<file path="config.mk">
export PLATFORM = asap7
export DESIGN_NAME = mips_instr_fetch
export DESIGN_NICKNAME = d
export VERILOG_FILES = /design/src/rtl/mips_instr_fetch.sv
export SDC_FILE = /design/constraint.sdc
export NUM_CORES = 1
export LEC_CHECK = 0
export ABC_CLOCK_PERIOD_IN_PS = 465
export BUFFER_PORTS_ARGS = -buffer_cell BUFx2_ASAP7_75t_R
export CAP_MARGIN = 10
export CORE_MARGIN = 1.5
export CORE_UTILIZATION = 56
export CORNER = TC
export CTS_BUF_LIST = BUFx16f_ASAP7_75t_R
export DETAILED_ROUTE_END_ITERATION = 16
export PLACE_DENSITY = 0.91
export RECOVER_POWER = 100
export SKIP_CTS_REPAIR_TIMING = 1
export SYNTH_ARGS = -nofsm -noshare
export SYNTH_HDL_FRONTEND = slang
export SYNTH_SLANG_ARGS = --single-unit
</file>
<file path="constraint.sdc">
# times in ps, capacitances in fF
create_clock -name clk -period 465 [get_ports clk]
set_input_delay 23.25 -clock clk [delete_from_list [all_inputs] [get_ports clk]]
set_output_delay 23.25 -clock clk [all_outputs]
set_load 2 [all_outputs]
</file>
<file path="src/rtl/mips_instr_fetch.sv">
// mips_instr_fetch: PC, fetch/decode register, delay-slot redirects and halt; FETCH_ALIGN_CHECK_EN adds fetch_fault
module mips_instr_fetch #(
  parameter logic [31:0] RESET_VECTOR = 32'hBFC00000,
  parameter logic [31:0] HALT_ADDR = 32'h00000000
) (
  input  logic        clk,
  input  logic        reset,
  input  logic        stall,
  input  logic        redirect_valid,
  input  logic [31:0] redirect_target,
  output logic [31:0] instr_address,
  input  logic [31:0] instr_readdata,
  output logic [31:0] instr_out,
  output logic [31:0] instr_pc,
  output logic        instr_valid,
  output logic        active
`ifdef FETCH_ALIGN_CHECK_EN
  ,
  output logic        fetch_fault
`endif
);
  typedef enum logic {FETCH, HALTED} state_t;
  state_t state, state_nx;
  logic [31:0] pc, pc_nx, pending_target, tgt;
  logic pending_valid, use_tgt, stop, issue;
  assign instr_address = pc;
  assign use_tgt = redirect_valid || pending_valid;
  assign tgt = redirect_valid ? redirect_target : pending_target;
  assign pc_nx = use_tgt ? tgt & ~32'h3 : pc + 32'd4;
`ifdef FETCH_ALIGN_CHECK_EN
  logic misalign;
  assign stop = state == FETCH && !stall && (pc == HALT_ADDR || misalign);
  // the aligned target reaches pc, but the fault halts before it is ever issued
  always_ff @(posedge clk or negedge reset)
    if (!reset) begin
      misalign <= 1'b0;
      fetch_fault <= 1'b0;
    end else begin
      if (issue) misalign <= use_tgt && tgt[1:0] != 2'b00;
      if (stop && misalign) fetch_fault <= 1'b1;
    end
`else
  assign stop = state == FETCH && !stall && pc == HALT_ADDR;
`endif
  assign issue = state == FETCH && !stall && !stop;
  always_comb state_nx = stop ? HALTED : state;
  always_ff @(posedge clk or negedge reset)
    if (!reset) state <= FETCH;
    else state <= state_nx;
  always_ff @(posedge clk or negedge reset)
    if (!reset) begin
      pc <= RESET_VECTOR;
      instr_out <= 32'd0;
      instr_pc <= 32'd0;
      instr_valid <= 1'b0;
      active <= 1'b1;
      pending_valid <= 1'b0;
      pending_target <= 32'd0;
    end else if (issue) begin
      instr_out <= instr_readdata;
      instr_pc <= pc;
      instr_valid <= 1'b1;
      pc <= pc_nx;
      pending_valid <= 1'b0;
    end else if (stop) begin
      instr_valid <= 1'b0;
      active <= 1'b0;
    end else if (state == FETCH && redirect_valid) begin
      pending_valid <= 1'b1;
      pending_target <= redirect_target;
    end
endmodule

</file>
==> impl_results.md, run 1 <==
* Final Slew Violations at 87
* Final HPWL from detailed placement at around 1.6 mm
* Combinational cell fraction of total power at 0.238
* Setup_tns at 0 ps
* Via count at 7,891
* Slew headroom at -0.320
* Sw power at 313 µW
* Clk buf depth at 2
* Worst Tran Pin Value at roughly 420 ps
* CP arrival at 443 ps
* Fraction of layout cells with a size suffix above 1 at 0.375
* Synth Cell Area at about 96 µm²
* Gate Count Post-Synth at about 700
* Worst-Skew Late Latency at 59 ps
* Post-DRT Antenna Nets at 0
* Critical path's top delay family: simple AND/OR/NAND/NOR gates
* Reg power frac at 0.353
* # diodes at 0
* Htree depth at 4
* First drt pass iteration count at 4
* Row count at between 40 and 50
* Register area share after synthesis at 0.499
* Clk_skew at around 5.8 ps
* Gpl congestion at between 0.5 and 0.6
* Via count of the first global-routing pass at approximately 6,600
* Status: finished with violations
* Routed vias/inst at 6.92
* Seq cells post-synth at roughly 130
* Distinct cells, synth at 30
* Final setup fails at 0
* Sink Count at 126
* Placeable Area at roughly 170 µm²
* Syn_area_per_cell at ~0.14 µm²
* CTS tree: done
* Lkg Pwr at between 80 and 90 nW
* Die Area at roughly 260 µm²
* Top FF cell, synth: DFFASRHQNx1
* Synth cell count leaders: 126 x DFFASRHQNx1, 126 x INVx1, 100 x AO21x1, 49 x OA21x2, 47 x BUFx2
* Internal at about 690 µW
* Starting Density at 0.580
* DR WL/cell at between 2 and 2.5 µm
* Drc violations at 0
* Drt initial violations at about 280
* GR Overflow Total at 0
* Final Hold Fails at 0
* Reg clk slew, reported paths at 12 ps
* Area Growth Syn to Fin at 29.4%
* Crit start category: register
* Clk pwr share at 0.409
* Setup CP Type: register to register
* Sw Ratio at 0.312
* Dpl cells at between 1,000 and 1,500
* CP endpoint kind: register
* F_max at ~2500 MHz
* Share of flip-flops with an asynchronous set or reset after synthesis at 1.00
* CP max stage cell: BUFx2
* DIE WIDTH at 16.1 µm
* HP Class: input pin to register
* Critical path data required time at around 500 ps
* Critical path peak fanout at 49
* DIE HEIGHT at between 15 and 20 µm
* Number of CTS-inserted buffers at 17
* All-Layer GR Usage at 0.101
* Synthesis Warnings at 1
* Final std cells w/o fill at 1,141
* CP bufs+invs at 1
* Top cells by area, synth: DFFASRHQNx1 50%, AO21x1 9.1%, INVx1 5.8%, OA21x2 5.2%, BUFx2 3.6%
* Num ports at between 150 and 200
* Largest net degree at the start of global routing at between 80 and 90
* Pwr/cell area at 8100 nW/µm²
* Root buf cell: BUFx16f
* Failing checks: slew limit
* WL final at 2.30 mm
* MaxCap Viol Count at 0
* Max stage delay on crit path at 96 ps
* Post-synth top area cell: DFFASRHQNx1
* First-pass GRT wire length at between 3 and 4 mm
* Nets at 1,102
* Worst path cell trace: AND4x1 > AND5x1 > AO31x2 > BUFx2 > OR2x2 > OA21x2
* Minimum clock period at approximately 410 ps
* Synth top area share at 0.499
* Maximum vdd drop at about 3500 µV
* Port bufs at roughly 160
* RSZ-0062 raised after global routing: no
* Tcrit/Tclk final at 0.874
[power groups by stage]
| stage | clock network (mW) | logic, mW | registers [mW] |
|---|---|---|---|
| final | 0.411 | 0.239 | 0.354 |
| after global placement | 0 | 0.225 | 0.356 |
| after global routing | 0.423 | 0.251 | 0.357 |
| after floorplan | 0 | 0.168 | 0.347 |
| after CTS | 0.413 | 0.230 | 0.353 |
| after detailed placement | 0 | 0.228 | 0.357 |
[through the flow]
| stage | setup slack, ps | hold WS, ps | total power [mW] | cell area, µm² | utilization |
|---|---|---|---|---|---|
| floorplan | 113 | -3.42 | 0.515 | 101 | - |
| global placement | 84.8 | 47.9 | 0.581 | 113 | 0.685 |
| detailed placement | 85.0 | 48.3 | 0.585 | 113 | 0.685 |
| CTS | 76.6 | -15.4 | 0.996 | 120 | 0.724 |
| global route | 51.4 | 1.16 | 1.03 | 124 | 0.751 |
| finish | 58.7 | 3.87 | 1.00 | 124 | 0.751 |
[layer usage]
layer | vias up | wire [µm] | track usage
M2 | 4205 | 793 | 0.243
M4 | 91 | 350 | 0.0405
M1 | 2843 | - | -
M5 | 2 | 76 | 0.0296
M6 | 0 | 0 | 0
M7 | - | 0 | 0
M3 | 750 | 1080 | 0.186
[placed cells by master, fill, tap and decap left out, types with 4 or more instances in the layout]
cell type and instances:
AOI22x1 8, AO32x1 5, OR2x2 32, NAND2x1 14, OR5x1 6, BUFx2 228, INVx2 6, OR3x1 33
OAI21x1 11, OR4x1 19, OA21x2 49, AO21x1 100, DFFASRHQNx1 126, INVx1 128, AND3x1 6, AOI21x1 10
NOR2x1 38, BUFx16f 17, TIELOx1 4, AND4x1 6, AO221x1 6, OA211x2 11, BUFx3 4, AND2x2 37
TIEHIx1 126
[worst min-delay path: cells and delay by family]
family | cells | cell delay (ps)
AO/OA/AOI/OAI | 1 | 20
buffers and inverters | 2 | 33
[registers in the layout (all words and copies together) (netlist names)]
register,flops
instr_out,32
instr_address,30
instr_pc,30
pending_target,30
active,1
instr_valid,1
pending_valid,1
state,1
[layout make-up]
type / instances / area [µm²]
clock buffers: 17 / 5.45
clock inverters: 15 / 1.02
fillers: 782 / 41.2
inverters: 126 / 5.51
multi-input cells: 401 / 38.8
flip-flops and latches: 126 / 47.8
well taps: 94 / 2.74
tie cells: 130 / 5.69
repair buffers: 232 / 17.0
[final timing paths]
path                                                    start                        endpoint  slack, ps  cells past startpoint
worst max-delay path            instr_address[24]$_DFFE_PN1P_        instr_pc[23]$_DFFE_PN0P_         59                      6
worst min-delay path                      redirect_target[30]  pending_target[30]$_DFFE_PN0P_          4                      3
worst max register to register  instr_address[24]$_DFFE_PN1P_        instr_pc[23]$_DFFE_PN0P_         59                      6
worst min register to register        instr_valid$_DFFE_PN0P_         instr_valid$_DFFE_PN0P_         60                      1
max in group asynchronous                               reset        instr_out[7]$_DFFE_PN0P_        205                      2
min in group asynchronous                               reset       instr_out[23]$_DFFE_PN0P_         40                      1
[cells by family (layout without fill, tap and decap cells)]
group	Yosys count	after routing	synth area share
compound gates	206	206	0.220
simple gates	194	194	0.184
buf+inv	174	390	0.0948
flops	126	126	0.499
other cells	2	130	0.000913
xor+xnor	1	1	0.00167
Power figures use the tool's default switching activity.
==> inputs of run 2 (changes only) <==
- CORE_UTILIZATION: 56 -> 50
- PLACE_DENSITY: 0.91 -> 0.83
- RECOVER_POWER: 100 -> 50
==> run 2 against run 1 <==
The flow still finishes with violations (slew limit). Register-to-register slack better by 10 ps. Power is 0.13% higher. Global-route usage decreased by 0.69 points. Design area grew 0.98%. Via count decreased by 1.2%. Fmax grew 2.6%.
==> impl_results.md, run 2 (synthesis gave the netlist of run 1 again) <==
* Status: finished with violations
* Failing checks: slew limit
* Num ports at 166
* Most common cell after layout, fill and taps aside: BUFx2
* Drc violations at 0
* Power, Total at ~1 mW
* Die Area at 284 µm²
* Final Hold Fails at 0
* Sink Count at between 100 and 150
* Final HPWL from detailed placement at ~1.6 mm
* Via count of the first global-routing pass at around 6,600
* Setup CP Type: register to register
* DIE WIDTH at 16.8 µm
* Worst r2r path cells at 7
* Nets at approximately 1,100
* Reg clk slew, reported paths at 12 ps
* Crit start category: register
* Worst r2r src: instr_address[21]$_DFFE_PN0P_
* Flop2flop setup slack at about 69 ps
* FILL cells at 934
* Root buf cell: BUFx16f
* Gpl congestion at about 0.58
* MaxCap Viol Count at 0
* RR Endpoint: instr_pc[4]$_DFFE_PN0P_
* Pwr/cell area at 8030 nW/µm²
* Minimum clock period at about 400 ps
* Number of flip-flops in the largest register at 32
* # diodes at 0
* HP Class: input pin to register
* Commonest non-fill, non-tap cells in the layout: 228 x BUFx2, 128 x INVx1, 126 x DFFASRHQNx1, 126 x TIEHIx1, 100 x AO21x1
* Core Util, Final at 0.671
* DIE HEIGHT at around 17 µm
* GR Overflow Total at 0
* Largest Register: instr_out
* Starting Density at 0.513
* CTS tree: done
* Worst-Skew Late Latency at ~63 ps
* Place WS at about 80 ps
* Min-delay src: redirect_target[27]
* Placeable Area at 187 µm²
* CP arrival at around 440 ps
* Largest net degree at the start of global routing at between 80 and 90
* Number of CTS-inserted buffers at 17
* Setup_tns at 0 ps
* Hold endpoint: pending_target[27]$_DFFE_PN0P_
* Setup WS post-layout at 69.1 ps
* Critical path data required time at 514 ps
* All-Layer GR Usage at 0.0943
* Worst Tran Pin Value at 436 ps
* WL final at roughly 2.3 mm
* Fraction of layout cells with a size suffix above 1 at 0.382
* Lkg Pwr at around 85 nW
* Row count at 50
* Area Growth Syn to Fin at 30.7%
* DR WL/cell at about 2 µm
* Final Slew Violations at approximately 90
* Port bufs at between 150 and 200
* Drt initial violations at ~190
* Tcrit/Tclk final at 0.851
* Worst hold-check slack at about 0.76 ps
* Hold depth at 3
* Clk_skew at 8.88 ps
* First-pass GRT wire length at between 3 and 4 mm
* Final setup fails at 0
* Htree depth at 4
* Post-DRT Antenna Nets at 0
* F_max at 2530 MHz
* Clk buf depth at 2
* Critical path peak fanout at 35
* Routed vias/inst at ~6.7
* Maximum vdd drop at 3240 µV
* Via count at between 7,000 and 8,000
* CP endpoint kind: register
* RSZ-0062 raised after global routing: no
* First drt pass iteration count at 4
* Slew headroom at -0.362
run 2: cell types whose count changed in the layout (fill, tap and decap cells not counted), sizes merged:
cell / delta
BUF: +9
run 2: where the power goes:
group	internal [mW]	total, mW	leakage, nW	switching, mW
logic	0.117	0.242	52.7	0.125
registers	0.317	0.352	22.3	0.0344
clock network	0.259	0.412	9.72	0.153
run 2: how the worst max path moves through the flow:
stage                                        startpoint                             to  slack (ps)  cells past startpoint
after detailed placement  instr_address[21]$_DFFE_PN0P_       instr_pc[17]$_DFFE_PN0P_          80                      7
after floorplan           instr_address[11]$_DFFE_PN0P_  instr_address[31]$_DFFE_PN1P_         113                      7
after global routing      instr_address[21]$_DFFE_PN0P_       instr_pc[26]$_DFFE_PN0P_          58                      7
final                     instr_address[21]$_DFFE_PN0P_        instr_pc[4]$_DFFE_PN0P_          69                      7
after CTS                 instr_address[21]$_DFFE_PN0P_       instr_pc[30]$_DFFE_PN0P_          75                      7
after global placement    instr_address[21]$_DFFE_PN0P_       instr_pc[23]$_DFFE_PN0P_          81                      7
run 2: critical path, cell delays in order (launching register included):
cell	delay, ps
DFFASRHQNx1	83
AND4x1	40
AND5x1	48
AND3x1	38
NOR2x1	46
BUFx6f	45
BUFx6f	35
OA21x2	34
run 2: routing by layer:
metal	wire, µm	GRT usage	share of wire
M4	326	0.0360	0.14
M5	72	0.0244	0.031
M3	1050	0.172	0.46
M6	0	0	0
M7	0	0	0
M2	847	0.233	0.37
run 2: final cells by class:
cell class,instances,area (µm²),area share
Timing Repair Buffer,241,18.0,0.144
Sequential cell,126,47.8,0.382
Tap cell,100,2.92,0.0233
Inverter,126,5.51,0.0440
Clock buffer,17,5.45,0.0436
Multi-Input combinational cell,401,38.8,0.310
Clock inverter,15,1.02,0.00815
Tie cell,130,5.69,0.0454
run 2: metrics by stage:
stage,instance area [µm²],instances
3_3_place_gp,114,1057
5_1_grt,125,1156
2_1_floorplan,101,831
3_5_place_dp,114,1057
6_report,125,1156
4_1_cts,120,1089
==> inputs of run 3 (changes only) <==
- GPL_TIMING_DRIVEN: not set -> 0
- PLACE_DENSITY: 0.83 -> not set
- PLACE_DENSITY_LB_ADDON: not set -> 0.12
==> run 3 against run 2 <==
The run now ends clean. Design area is 1.8% higher. Utilization is 1.2 points higher. Worst hold slack better by 1.6 ps. Highest routed layer is now M6.
==> impl_results.md, run 3 (synthesis gave the netlist of run 1 again) <==
* Status: complete, no violations
* Maximum vdd drop at 3200 µV
* Starting Density at 0.513
* CP arrival at between 400 and 500 ps
* Worst-Skew Late Latency at a little over 60 ps
* GR Overflow Total at 0
* M4 wire len at around 280 µm
* Clk pwr share at 0.406
* FILL cells at between 1,000 and 1,500
* Drc violations at 0
* Setup_tns at 0 ps
* CP endpoint kind: register
* Post-DRT Antenna Nets at 0
* Clk buf depth at 2
* Num ports at around 170
* Pwr/cell area at ~7900 nW/µm²
* Fraction of layout cells with a size suffix above 1 at 0.403
* Port bufs at 159
* Tcrit/Tclk final at 0.837
* First-pass GRT wire length at between 3 and 4 mm
* Final HPWL from detailed placement at 1.81 mm
* F_max at between 2000 and 3000 MHz
* M3 WL at about 1.1 mm
* # diodes at 0
* First drt pass iteration count at 4
* All-Layer GR Usage at 0.0997
* Gpl congestion at approximately 0.57
* Combinational cell fraction of total power at 0.248
* Routed vias/inst at 6.53
* Critical path data required time at about 500 ps
* Commonest non-fill, non-tap cells in the layout: 276 x BUFx2, 126 x INVx1, 126 x DFFASRHQNx1, 126 x TIEHIx1, 100 x AO21x1
* Critical path peak fanout at 10
* RSZ-0062 raised after global routing: no
* Sw Ratio at 0.310
* Final Hold Fails at 0
* Number of flip-flops in the largest register at 32
* CTS tree: done
* Area Growth Syn to Fin at 33.0%
* Minimum clock period at roughly 400 ps
* Setup WS post-layout at between 70 and 80 ps
* Slew headroom at 0.243
* Setup CP Type: register to register
* DIE HEIGHT at about 17 µm
* Via count of the first global-routing pass at about 6,800
* Placeable Area at between 150 and 200 µm²
* Reg area at 47.8 µm²
* Largest Register: instr_out
* Power, Total at between 1 and 1.5 mW
* Multi-input logic area at 38.8 µm²
* Number of CTS-inserted buffers at 17
* Die Area at approximately 280 µm²
* Lkg Pwr at 86.7 nW
* WL final at about 2.4 mm
* Crit start category: register
* Most common cell after layout, fill and taps aside: BUFx2
* Reg clk slew, reported paths at between 10 and 15 ps
* Reg power frac at 0.345
* Sw power at ~310 µW
* DR WL/cell at around 2.0 µm
* Final Slew Violations at 0
* Flop2flop setup slack at ~76 ps
* WL M2 at 916 µm
* Final setup fails at 0
* Sink Count at approximately 130
* Root buf cell: BUFx16f
* Nets at 1,147
* Internal at approximately 700 µW
* DIE WIDTH at about 17 µm
* Worst Tran Pin Value at 242 ps
* Via count at a little under 8,000
* HP Class: input pin to register
* Clk_skew at just under 8 ps
* Place WS at around 81 ps
* Largest net degree at the start of global routing at 52
* Row count at 50
* Htree depth at 4
* Worst hold-check slack at about 2.3 ps
* MaxCap Viol Count at 0
* Drt initial violations at approximately 200
==> run 3: cell count changes in the layout (fill, tap and decap cells not counted) <==
cell,change
INVx2,+2
BUFx6f,-3
BUFx2,+48
BUFx3,-9
INVx4,+2
INVx3,-2
INVx5,-1
INVx1,-2
==> run 3: path summary, 6_finish.rpt <==
path | end | depth (start not counted) | start
worst min-delay path | pending_target[23]$_DFFE_PN0P_ | 3 | redirect_target[23]
worst max register to register | instr_address[5]$_DFFE_PN0P_ | 7 | instr_address[21]$_DFFE_PN0P_
worst max-delay path | instr_address[5]$_DFFE_PN0P_ | 7 | instr_address[21]$_DFFE_PN0P_
min in group asynchronous | instr_address[7]$_DFFE_PN0P_ | 3 | reset
max in group asynchronous | instr_address[31]$_DFFE_PN1P_ | 4 | reset
worst min register to register | active$_DFFE_PN1P_ | 1 | active$_DFFE_PN1P_
==> run 3: through the flow <==
step / instances / utilization / area, µm²
2_1_floorplan: 831 / - / 101
3_3_place_gp: 1090 / 0.621 / 116
3_5_place_dp: 1092 / 0.626 / 117
4_1_cts: 1123 / 0.660 / 123
5_1_grt: 1191 / 0.683 / 127
6_report: 1191 / 0.683 / 127
==> run 3: power groups by stage <==
stage	clock, mW	sequential [mW]	combinational (mW)
global route	0.423	0.351	0.264
global placement	0	0.353	0.239
finish	0.410	0.348	0.250
floorplan	0	0.347	0.168
detailed placement	0	0.352	0.243
CTS	0.413	0.348	0.244
==> run 3: final cells by class <==
cell class	count	share of cell area
flip-flops and latches	126	0.375
clock inverters	14	0.00767
plain buffers	48	0.0280
inverters	126	0.0433
repair buffers	229	0.131
tie cells	130	0.0446
multi-input cells	401	0.305
well taps	100	0.0229
clock buffers	17	0.0428
==> run 3: critical path: stages, from the launching register on <==
cell,delay [ps]
DFFASRHQNx1,81
AND4x1,41
AND5x1,47
AND3x1,40
NOR2x1,36
BUFx2,44
BUFx2,45
AOI22x1,24
==> run 3: routing by layer <==
| layer | share of wire | track usage | vias up |
|---|---|---|---|
| M7 | 0 | 0 | - |
| M6 | 0.00041 | 0 | 0 |
| M5 | 0.039 | 0.0316 | 4 |
| M4 | 0.11 | 0.0348 | 112 |
| M3 | 0.47 | 0.185 | 588 |
| M2 | 0.38 | 0.240 | 4145 |
| M1 | - | - | 2932 |
